### src/rtl/shift_seq8.sv
// rtl/shift_seq8.sv - sequencer issuing multi-step shifts to an 8-bit 3-bit/cycle shifter
//
// Purpose: accepts one shift request (kind/amt/data), loads the operand into the
// shifter, then issues shift steps of up to 3 bits until amt is consumed, and
// returns the result with a one-cycle done pulse.
//
// Ports:
//   clk       rising-edge clock shared with the shifter
//   reset     synchronous active-high reset
//   start     request strobe, sampled only while ready=1
//   kind      00 LSL, 01 LSR, 10 ASR, 11 reserved (error, operand returned unshifted)
//   amt       total shift amount
//   data      operand
//   ready     idle and accepting a request
//   busy      ~ready
//   done      one-cycle pulse, result valid
//   err       one-cycle pulse with done for kind=11
//   result    registered result, held between done pulses
//   sh_op     shifter op: NOP 000, LOAD 001, LSL 010, LSR 011, ASR 100
//   sh_shamt  shifter step amount (0..3)
//   sh_d_in   shifter load data
//   sh_d_out  shifter registered output
module shift_seq8 #(
  parameter int AMT_W = 3
) (
  input  logic             clk,
  input  logic             reset,
  input  logic             start,
  input  logic [1:0]       kind,
  input  logic [AMT_W-1:0] amt,
  input  logic [7:0]       data,
  output logic             ready,
  output logic             busy,
  output logic             done,
  output logic             err,
  output logic [7:0]       result,
  output logic [2:0]       sh_op,
  output logic [1:0]       sh_shamt,
  output logic [7:0]       sh_d_in,
  input  logic [7:0]       sh_d_out
);

  typedef enum logic [1:0] {
    S_IDLE  = 2'd0,
    S_LOAD  = 2'd1,
    S_SHIFT = 2'd2,
    S_DONE  = 2'd3
  } state_t;

  state_t           r_state;
  state_t           w_next;
  logic [7:0]       r_data;
  logic [1:0]       r_kind;
  logic [AMT_W-1:0] r_rem;
  logic             r_err_flag;
  logic [7:0]       r_result;
  logic             r_done;
  logic             r_err;
  logic [1:0]       w_step;
  logic [AMT_W-1:0] w_rem_next;
  logic             w_accept;

  // Step size is min(rem, 3); the low two bits are exact whenever rem <= 3.
  assign w_step     = (r_rem > AMT_W'(3)) ? 2'd3 : r_rem[1:0];
  assign w_rem_next = r_rem - AMT_W'(w_step);

  // done is registered at the edge that leaves DONE, so the result is valid
  // alongside it; ready is held low for that cycle so it rises one cycle later.
  assign ready    = (r_state == S_IDLE) && !r_done;
  assign busy     = ~ready;
  assign w_accept = ready && start;
  assign done     = r_done;
  assign err      = r_err;
  assign result   = r_result;

  always_comb begin
    w_next   = r_state;
    sh_op    = 3'b000;
    sh_shamt = 2'd0;
    sh_d_in  = 8'h00;
    case (r_state)
      S_IDLE: begin
        if (w_accept) w_next = S_LOAD;
      end
      S_LOAD: begin
        sh_op   = 3'b001;
        sh_d_in = r_data;
        w_next  = (r_rem == '0) ? S_DONE : S_SHIFT;
      end
      S_SHIFT: begin
        case (r_kind)
          2'b00:   sh_op = 3'b010;
          2'b01:   sh_op = 3'b011;
          default: sh_op = 3'b100;
        endcase
        sh_shamt = w_step;
        if (w_rem_next == '0) w_next = S_DONE;
      end
      S_DONE: begin
        w_next = S_IDLE;
      end
      default: w_next = S_IDLE;
    endcase
  end

  always_ff @(posedge clk) begin
    if (reset) begin
      r_state    <= S_IDLE;
      r_data     <= 8'h00;
      r_kind     <= 2'b00;
      r_rem      <= '0;
      r_err_flag <= 1'b0;
      r_result   <= 8'h00;
      r_done     <= 1'b0;
      r_err      <= 1'b0;
    end else begin
      r_state <= w_next;
      r_done  <= 1'b0;
      r_err   <= 1'b0;
      case (r_state)
        S_IDLE: begin
          if (w_accept) begin
            r_data <= data;
            r_kind <= kind;
            // Reserved kind: no shift steps, operand is returned with err.
            r_rem      <= (kind == 2'b11) ? '0 : amt;
            r_err_flag <= (kind == 2'b11);
          end
        end
        S_SHIFT: begin
          r_rem <= w_rem_next;
        end
        S_DONE: begin
          r_result <= sh_d_out;
          r_done   <= 1'b1;
          r_err    <= r_err_flag;
        end
        default: ;
      endcase
    end
  end

endmodule
### config.mk
export PLATFORM = asap7
export DESIGN_NAME = shift_seq8
export DESIGN_NICKNAME = d
export VERILOG_FILES = /design/src/rtl/shift_seq8.sv
export SDC_FILE = /design/constraint.sdc
export NUM_CORES = 1
export LEC_CHECK = 0
export BUFFER_PORTS_ARGS = -buffer_cell BUFx2_ASAP7_75t_R
export CORE_ASPECT_RATIO = 1.25
export CORE_MARGIN = 2.5
export CORE_UTILIZATION = 54
export CORNER = WC
export DETAILED_ROUTE_END_ITERATION = 12
export GPL_ROUTABILITY_DRIVEN = 0
export HOLD_SLACK_MARGIN = 2.0
export PLACE_DENSITY = 0.85
export SLEW_MARGIN = 20
export SYNTH_ARGS = -nofsm -noshare
export SYNTH_HDL_FRONTEND = slang
export SYNTH_SLANG_ARGS = --single-unit
export TNS_END_PERCENT = 1
### constraint.sdc
# times in ps, capacitances in fF
create_clock -name clk -period 510 [get_ports clk]
set_clock_uncertainty 5 [all_clocks]
set_input_delay 25.5 -clock clk [delete_from_list [all_inputs] [get_ports clk]]
set_output_delay 25.5 -clock clk [all_outputs]
set_load 10 [all_outputs]
==> results of run 1 <==
[cell usage after synthesis]
master / n
AO21x1: 5
OR4x1: 2
NOR2x1: 10
DFFHQNx1: 26
BUFx2: 4
AND2x2: 2
NAND2x1: 14
INVx1: 19
INVx2: 1
AO22x1: 8
AO32x1: 2
BUFx3: 4
OA21x2: 5
AOI211x1: 1
AND4x1: 2
AND2x4: 1
NAND2x2: 1
BUFx6f: 9
OAI21x1: 1
AND3x1: 4
AOI21x1: 1
OA211x2: 13
[routing by layer]
layer / global-route usage, % / vias up
M1: - / 573
M2: 8.04 / 707
M3: 8.91 / 87
M4: 3.58 / 28
M5: 1.85 / 0
M6: 0 / 0
M7: 0 / -
[power groups by stage]
stage | clock network, mW | logic, mW | registers (mW)
finish | 0.0213 | 0.0537 | 0.0605
CTS | 0.0216 | 0.0539 | 0.0605
detailed placement | 0 | 0.0505 | 0.0625
global route | 0.0232 | 0.0560 | 0.0609
global placement | 0 | 0.0501 | 0.0623
floorplan | 0 | 0.0493 | 0.0622
[worst max path at each step]
stage                            start       end  cells past startpoint  slack, ps
4_1_cts        r_state[1]$_SDFFE_PP0P_  sh_op[0]                      4         40
2_1_floorplan  r_state[1]$_SDFFE_PP0P_  sh_op[0]                      3        108
3_5_place_dp   r_state[1]$_SDFFE_PP0P_  sh_op[0]                      4        136
5_1_grt        r_state[1]$_SDFFE_PP0P_  sh_op[0]                      4         25
3_3_place_gp   r_state[1]$_SDFFE_PP0P_  sh_op[0]                      4        141
6_report       r_state[1]$_SDFFE_PP0P_  sh_op[0]                      4         39
[worst register-to-register path, stage delays in order, from the launching register on]
cell      delay, ps
DFFHQNx1         94
BUFx2            57
AND2x4           43
NAND2x2          71
OA211x2          68
[logic make-up (layout without fill, tap and decap cells)]
logic type             after synthesis  in the layout  synth area share (%)
buffers and inverters               37            103                  15.9
AOI/OAI and AO/OA                   36             36                  23.2
and+or+nand+nor                     36             36                  18.6
DFF                                 26             26                  42.3
[cell usage in the layout (no fill, tap or decap), drive strengths merged, types with 2 or more instances in the layout]
cell / n
OR4: 2
INV: 20
AND4: 2
AND2: 3
NAND2: 15
DFFHQN: 26
NOR2: 10
AO32: 2
OA211: 13
AO22: 8
BUF: 83
OA21: 5
AND3: 4
AO21: 5
[flip-flops by register name, summed over array words and instances (netlist names)]
signal	cells
r_data	8
r_err_flag	1
r_rem	3
done	1
r_state	2
result	8
r_kind	2
err	1
[timing repair]
item                                   CTS  global route
setup endpoints to repair                0             0
endpoints found under the hold margin   22             0
hold buffers                            30             0
[layout make-up]
cell class              count  share of cell area [%]
multi-input cells          72                    32.0
well taps                  46                    5.74
inverters                  20                    3.80
repair buffers             79                    24.6
clock buffers               4                    1.43
flip-flops and latches     26                    32.4
==> results.ini, run 1 <==
[drt]
avgRoutedWirePerCell_um = 1.75
top_layer_used = M5
dr.pass1.iters = 2
via_count = 1395
via_per_inst = 5.65
drt_drc_violations_left = 0
dr_wl_m4_um = 68
wirelength_um = 433
wl_m2_um = 135
drt_iter0_markers = 43
drtAntennaViolNets = 0
wl_m3_um = 201

[setup_path]
start_kind = register
crit_arrival_ps = 441
cp_max_fo = 9
crit_required_ps = 480
endpoint_kind = primary output
r2r_slack_ps = 151
critPathMaxStageDelay_ps = 127
cpLargestDelayFamily = flip-flops
reg2reg_depth = 4
rr_endpoint = r_data[1]$_SDFFE_PP0P_
crit_buf_inv = 2
path_class = reg -> out
r2r_start = r_state[0]$_SDFFE_PP0P_
slowest_stage = DFFHQNx1
crit_chain = NAND2x1, INVx1, AO21x1, BUFx2

[synth]
synth_top_area_share_pct = 42.3
yosysWarnings = 1
syn-num-nets = 159
synth.distinct_cells = 22
syn_avg_cell_area_um2 = 0.133
yosys-top-cells-area = DFFHQNx1 42%, OA211x2 8.5%, BUFx6f 7.3%, NAND2x1 6.8%, AO22x1 5.9%
yosysTopAreaCell = DFFHQNx1
syn_area_um2 = 17.9
ys_seq_area_share_pct = 42.3
synth-seq-cells = 26
synth_cells = 135

[sta]
max_freq_ghz = 2.12
worst_hold_slack_ps = 9.26
slew_headroom_pct = 50.5
setup_slack_ps = 38.7
fin_crit_ps = 471
timing.setup.tns_ps = 0
setup_viol = 0
rsz0062_at_grt = no
slew_violations = 0
worstMarginPinSlew_ps = 158
hold_viol = 0
fin_crit_sh_pct = 92.4

[placement]
dp_hpwl_um = 320
portBuffers = 48
dp.cells = 213
dpl_cell_area_um2 = 20.9
place_ws_ps = 136

[final_layout]
multi_input_area_um2 = 7.48
diodes = 0
utilization_pct = 74.2
stdcell_count = 247
register_area_um2 = 7.58
area.growth.synth_to_final_pct = 30.6
design_area_um2 = 23.4
num-fill-cells = 162
nets = 226
drive_gt1_share_pct = 52.7

[power_and_ir_drop]
switching_power_mw = 0.0513
p_clk_share_pct = 15.7
irDropWorstVdd_mv = 4.14
seq_power_share_pct = 44.7
p_total_mw = 0.135
pwr-share-comb_pct = 39.6
p_int_mw = 0.0838
power.leakage_nw = 279
p_per_area_nw_per_um2 = 5790
switching_share_pct = 37.9

[floorplan]
num_rows = 23
initial_core_util_pct = 56.8
core_um2 = 31.5
die_w_um = 10.2
die_area_um2 = 116
die_h_um = 11.4
io_pins = 49

[cts]
clock_path_buffers = 2
root_buffer = BUFx2
path_clk_slew_ps = 67
clock-sinks = 26
tritoncts = built
post-cts-setup-buffers = 0
numCtsBuffers = 3
ctsHtreeMaxLevel = 1
clk_latency_ps = 74
cts.repair.resized = 0

[min_path]
worstHoldEndpoint = r_data[7]$_SDFFE_PP0P_
holdPathStages = 3
worstHoldPathType = in -> reg
min-delay-start = data[7]

[outcome]
status = finished clean

[global_route]
grt_max_degree = 22
grt_pass1_wl_um = 684
grt_pass1_vias = 1386
overflow = 0
grt_usage_pct = 4.56

[run]
max_cap_violations = 0

Power figures use the tool's default switching activity.
==> inputs of run 2 (changes only) <==
- ABC_AREA: not set -> 1
- ABC_CLOCK_PERIOD_IN_PS: not set -> 510
- CORE_UTILIZATION: 54 -> 55
- CTS_CLUSTER_DIAMETER: not set -> 25
- PLACE_DENSITY: 0.85 -> 0.86
==> results.ini, run 2 <==
[final_layout]
nets = 255  ; +13%
multi_input_area_um2 = 9.13  ; +22%
area.growth.synth_to_final_pct = 39.5
num-fill-cells = 149  ; -8.0%
design_area_um2 = 26.0  ; +11%
utilization_pct = 81.5  ; +7.3 points
mostFrequentLayoutCell = BUFx2
diodes = 0  ; unchanged
drive_gt1_share_pct = 43.9  ; -8.8 points
register_area_um2 = 7.58  ; unchanged
layout_common_cells = 91 x BUFx2, 26 x INVx1, 26 x DFFHQNx1

[setup_path]
rr_endpoint = r_data[0]$_SDFFE_PP0P_
crit_path_end = sh_d_in[7]
crit_arrival_ps = 460  ; +19 ps
endpoint_kind = primary output
r2r_slack_ps = 115  ; -36 ps
crit_required_ps = 480  ; about the same
reg2reg_depth = 5  ; +1
start_kind = register
r2r_start = r_state[0]$_SDFFE_PP0P_
cp_max_fo = 8  ; -1
path_class = reg -> out
crit_start = r_state[0]$_SDFFE_PP0P_

[cts]
clock-sinks = 26  ; unchanged
clock_path_buffers = 2  ; unchanged
clk_latency_ps = 76  ; about the same
cts_hold_buf = 37  ; +23%
post-cts-setup-buffers = 0  ; unchanged
ctsHtreeMaxLevel = 1  ; unchanged
root_buffer = BUFx2
path_clk_slew_ps = 71  ; +4 ps
cts.repair.resized = 0  ; unchanged
tritoncts = built
numCtsBuffers = 3  ; unchanged

[floorplan]
die_w_um = 10.2  ; +0.50%
io_pins = 49  ; unchanged
die_h_um = 11.5  ; +0.55%
num_rows = 23  ; unchanged
initial_core_util_pct = 58.4  ; +1.6 points
core_um2 = 31.9  ; +1.1%
die_area_um2 = 117  ; +1.1%

[synth]
synthArstFlopShare_pct = 0  ; unchanged
synth-seq-cells = 26  ; unchanged
synth.distinct_cells = 21  ; -4.5%
ys_seq_area_share_pct = 40.8  ; -1.6 points
synth-main-ff-cell = DFFHQNx1
yosysWarnings = 1  ; unchanged
synth_top_area_share_pct = 40.8  ; -1.6 points
yosys-top-cells-area = DFFHQNx1 41%, OAI21x1 9.4%, AOI21x1 8.2%, AO22x1 6.3%, INVx1 6.1%
synth_cells = 145  ; +7.4%
syn-num-nets = 169  ; +6.3%
syn_avg_cell_area_um2 = 0.128  ; -3.3%
syn_area_um2 = 18.6  ; +3.9%
synth.top_cells.by_count = 26 x DFFHQNx1, 26 x INVx1, 15 x OAI21x1
yosysTopAreaCell = DFFHQNx1

[global_route]
grt_usage_pct = 4.99  ; +0.43 points
overflow = 0  ; unchanged
grt_pass1_wl_um = 751  ; +9.8%
grt_max_degree = 23  ; +4.5%
grt_pass1_vias = 1591  ; +15%

[power_and_ir_drop]
p_total_mw = 0.154  ; +14%
p_int_mw = 0.0871  ; +3.9%
irDropWorstVdd_mv = 4.90  ; +18%
p_clk_share_pct = 12.8  ; -2.9 points
switching_share_pct = 43.4  ; +5.4 points
seq_power_share_pct = 42.9  ; -1.8 points
switching_power_mw = 0.0669  ; +30%
pwr-share-comb_pct = 44.4  ; +4.8 points
p_per_area_nw_per_um2 = 5940  ; +2.7%
power.leakage_nw = 297  ; +6.5%

[sta]
fin_crit_ps = 490  ; +18.9 ps
rsz0062_at_grt = no
hold_viol = 0  ; unchanged
worstMarginPinSlew_ps = 172  ; +14.0 ps
slew_headroom_pct = 46.1  ; -4.4 points
slew_violations = 0  ; unchanged
setup_slack_ps = 19.8  ; -18.9 ps
max_freq_ghz = 2.04  ; -3.9%
fin_crit_sh_pct = 96.1  ; +3.7 points
setup_viol = 0  ; unchanged
timing.setup.tns_ps = 0  ; unchanged

[drt]
wirelength_um = 460  ; +6.2%
drt_drc_violations_left = 0  ; unchanged
via_per_inst = 5.51  ; -2.4%
drtAntennaViolNets = 0  ; unchanged
drt_iter0_markers = 30  ; -30%
via_count = 1522  ; +9.1%
dr.pass1.iters = 4  ; +2
avgRoutedWirePerCell_um = 1.67  ; -4.9%

[placement]
place_ws_ps = 121  ; -14.4 ps
dpl_cell_area_um2 = 23.0  ; +10%
portBuffers = 48  ; unchanged
dp_hpwl_um = 368  ; +15%

[outcome]
status = finished clean

[min_path]
worstHoldPathType = in -> reg

[run]
max_cap_violations = 0  ; unchanged

-- run 2: cell types whose count changed after synthesis, moves of 3 or more --
cell,change
AND3x1,+7
AO21x1,-3
AOI21x1,+12
BUFx3,-3
BUFx6f,-7
INVx1,+7
OA211x2,-13
OA21x2,-4
OAI21x1,+14
-- run 2: kinds of logic after synthesis --
family,after synthesis,synth area share [%]
flip-flops,26,40.8
AND/OR/NAND/NOR,44,22.8
buffers and inverters,34,10.2
AO/OA/AOI/OAI,40,25.4
XOR/XNOR,1,0.862
-- run 2: cell type report --
| type | instances | share of cell area, % |
|---|---|---|
| clock buffers | 3 | 0.843 |
| multi-input cells | 85 | 35.2 |
| flip-flops and latches | 26 | 29.2 |
| inverters | 27 | 4.61 |
| well taps | 46 | 5.17 |
| clock inverters | 1 | 0.281 |
| repair buffers | 88 | 24.7 |
-- run 2: worst max-delay path: stages (launching register included) --
cell and delay (ps):
DFFHQNx1 136, INVx1 74, BUFx2 67, AND3x1 45, BUFx2 59
-- run 2: layer usage --
layer	routed length [um]	GRT usage (%)	up-vias
M6	0	0	0
M3	236	10.7	85
M7	0	0	-
M5	39	2.43	0
M4	50	2.89	32
M1	-	-	633
M2	134	8.28	772
-- run 2: metrics by stage --
| stage | cells | hold slack [ps] |
|---|---|---|
| after detailed placement | 235 | 58.1 |
| after global placement | 235 | 57.2 |
| after floorplan | 145 | 31.0 |
| final | 276 | 4.00 |
| after global routing | 276 | 4.83 |
| after CTS | 276 | 2.24 |
-- run 2: worst min path at each step --
stage | slack, ps | to | cells past startpoint | from
floorplan | 31 | r_data[0]$_SDFFE_PP0P_ | 2 | data[0]
global placement | 57 | result[1]$_SDFFE_PP0P_ | 2 | sh_d_out[1]
detailed placement | 58 | result[4]$_SDFFE_PP0P_ | 2 | sh_d_out[4]
CTS | 2 | r_rem[0]$_SDFFE_PP0P_ | 5 | amt[0]
global route | 5 | r_rem[0]$_SDFFE_PP0P_ | 5 | amt[0]
finish | 4 | r_rem[0]$_SDFFE_PP0P_ | 5 | amt[0]
-- run 2: power by group through the flow --
stage	Sequential, mW	Combinational, mW	Clock (mW)
5_1_grt	0.0667	0.0720	0.0212
2_1_floorplan	0.0657	0.0573	0
6_report	0.0661	0.0685	0.0197
4_1_cts	0.0660	0.0687	0.0199
3_3_place_gp	0.0678	0.0642	0
3_5_place_dp	0.0681	0.0650	0
==> inputs of run 3 (changes only) <==
- BUFFER_PORTS_ARGS: -buffer_cell BUFx2_ASAP7_75t_R -> -buffer_cell BUFx4_ASAP7_75t_R
- CORE_ASPECT_RATIO: 1.25 -> not set
==> results.ini, run 3 (synthesis gave the netlist of run 2 again) <==
[outcome]
status = finished clean

[setup_path]
path_class = reg -> out
crit_required_ps = 480  ; about the same
slowest_stage = DFFHQNx1
start_kind = register
crit_chain = INVx2, BUFx2, AND3x1, BUFx4
endpoint_kind = primary output
critPathMaxStageDelay_ps = 138  ; about the same
crit_arrival_ps = 432  ; -27 ps
cp_max_fo = 9  ; +1

[drt]
avgRoutedWirePerCell_um = 1.79  ; +7.6%
drt_drc_violations_left = 0  ; unchanged
wl_m2_um = 136  ; +1.5%
dr_wl_m4_um = 59  ; +18%
via_per_inst = 5.67  ; +2.8%
wl_m3_um = 220  ; -6.8%
drtAntennaViolNets = 0  ; unchanged
via_count = 1479  ; -2.8%
dr.pass1.iters = 4  ; unchanged
wirelength_um = 468  ; +1.7%
drt_iter0_markers = 43  ; +43%
top_layer_used = M5

[floorplan]
die_h_um = 10.8  ; -6.0%
num_rows = 20  ; -13%
core_um2 = 30.9  ; -3.0%
die_area_um2 = 117  ; -0.31%
io_pins = 49  ; unchanged
initial_core_util_pct = 60.2  ; +1.8 points
die_w_um = 10.8  ; +6.0%

[cts]
post-cts-setup-buffers = 0  ; unchanged
root_buffer = BUFx2
ctsHtreeMaxLevel = 1  ; unchanged
clk_latency_ps = 75  ; about the same
numCtsBuffers = 3  ; unchanged
clock_path_buffers = 2  ; unchanged
path_clk_slew_ps = 67  ; -3 ps
tritoncts = built
clock-sinks = 26  ; unchanged

[final_layout]
stdcell_count = 261  ; -5.4%
area.growth.synth_to_final_pct = 42.9
num-fill-cells = 126  ; -15%
mostFrequentLayoutCell = BUFx4
diodes = 0  ; unchanged
nets = 246  ; -3.5%
drive_gt1_share_pct = 42.1  ; -1.8 points
layout_common_cells = 48 x BUFx4, 34 x BUFx2, 26 x DFFHQNx1

[placement]
portBuffers = 48  ; unchanged
dp_hpwl_um = 358  ; -2.7%
dp.cells = 229  ; -2.6%

[power_and_ir_drop]
p_per_area_nw_per_um2 = 6020  ; +1.3%
pwr-share-comb_pct = 45.4  ; +1.0 points
switching_share_pct = 41.6  ; -1.7 points
p_clk_share_pct = 13.4  ; +0.6 points
switching_power_mw = 0.0666  ; -0.42%
power.leakage_nw = 348  ; +17%
seq_power_share_pct = 41.2  ; -1.7 points
p_int_mw = 0.0930  ; +6.8%
irDropWorstVdd_mv = 4.11  ; -16%

[run]
max_cap_violations = 0  ; unchanged

[sta]
fin_crit_sh_pct = 90.8  ; -5.3 points
hold_viol = 0  ; unchanged
fin_crit_ps = 463  ; -27.3 ps
slew_violations = 0  ; unchanged
max_freq_ghz = 2.16  ; +5.9%
rsz0062_at_grt = no
worstMarginPinSlew_ps = 181  ; +8.76 ps
timing.setup.tns_ps = 0  ; unchanged
slew_headroom_pct = 43.4  ; -2.7 points
setup_viol = 0  ; unchanged

[global_route]
grt_usage_pct = 5.00  ; +0.0064 points
grt_pass1_wl_um = 724  ; -3.6%
grt_max_degree = 23  ; unchanged
grt_pass1_vias = 1474  ; -7.4%
overflow = 0  ; unchanged

[min_path]
worstHoldPathType = in -> reg

==> run 3: metrics by stage <==
stage	power [mW]	util (%)	hold WS, ps	cell area, um2	setup WS [ps]
floorplan	0.123	-	31.0	18.6	119
global placement	0.137	78.3	69.5	24.2	130
detailed placement	0.138	78.3	69.9	24.2	117
CTS	0.159	83.6	2.11	25.8	16.6
global route	0.165	86.0	2.03	26.6	27.5
finish	0.160	86.0	4.65	26.6	47.1
==> run 3: final cells by class <==
type	instances	area, um2	area share, %
multi-input combinational	85	9.13	34.3
inverter	27	1.21	4.55
tap	40	1.17	4.39
sequential	26	7.58	28.5
timing repair buffer	79	7.16	26.9
clock buffer	4	0.335	1.26
==> run 3: path summary, 6_finish.rpt <==
| check | startpoint | end | slack [ps] | cells past startpoint |
|---|---|---|---|---|
| max reg2reg | r_state[0]$_SDFFE_PP0P_ | r_data[6]$_SDFFE_PP0P_ | 111 | 5 |
| min | data[1] | r_data[1]$_SDFFE_PP0P_ | 5 | 4 |
| min reg2reg | r_data[5]$_SDFFE_PP0P_ | r_data[5]$_SDFFE_PP0P_ | 72 | 1 |
| max | r_state[0]$_SDFFE_PP0P_ | sh_d_in[3] | 47 | 4 |
==> run 3: metal layers <==
layer | up-vias | track usage [%]
M1 | 615 | -
M2 | 725 | 8.55
M3 | 99 | 9.18
M4 | 40 | 3.29
M5 | 0 | 3.82
M6 | 0 | 0
M7 | - | 0
==> run 3: worst max-delay path: cells and delay by family (launching register included) <==
family | cells | cell delay, ps
buffers and inverters | 3 | 172
and+or+nand+nor | 1 | 45
DFF | 1 | 138
==> run 3: power groups by stage <==
stage	logic, mW	registers, mW	clock network, mW
2_1_floorplan	0.0573	0.0657	0
3_3_place_gp	0.0690	0.0678	0
3_5_place_dp	0.0698	0.0680	0
4_1_cts	0.0719	0.0659	0.0217
5_1_grt	0.0758	0.0666	0.0230
6_report	0.0726	0.0659	0.0214
==> run 3: what timing repair did <==
item | 4_1_cts | 5_1_grt
setup endpoints to repair | 0 | 2
endpoints found under the hold margin | 18 | 10
hold buffers | 18 | 10
resized for setup | 0 | 1
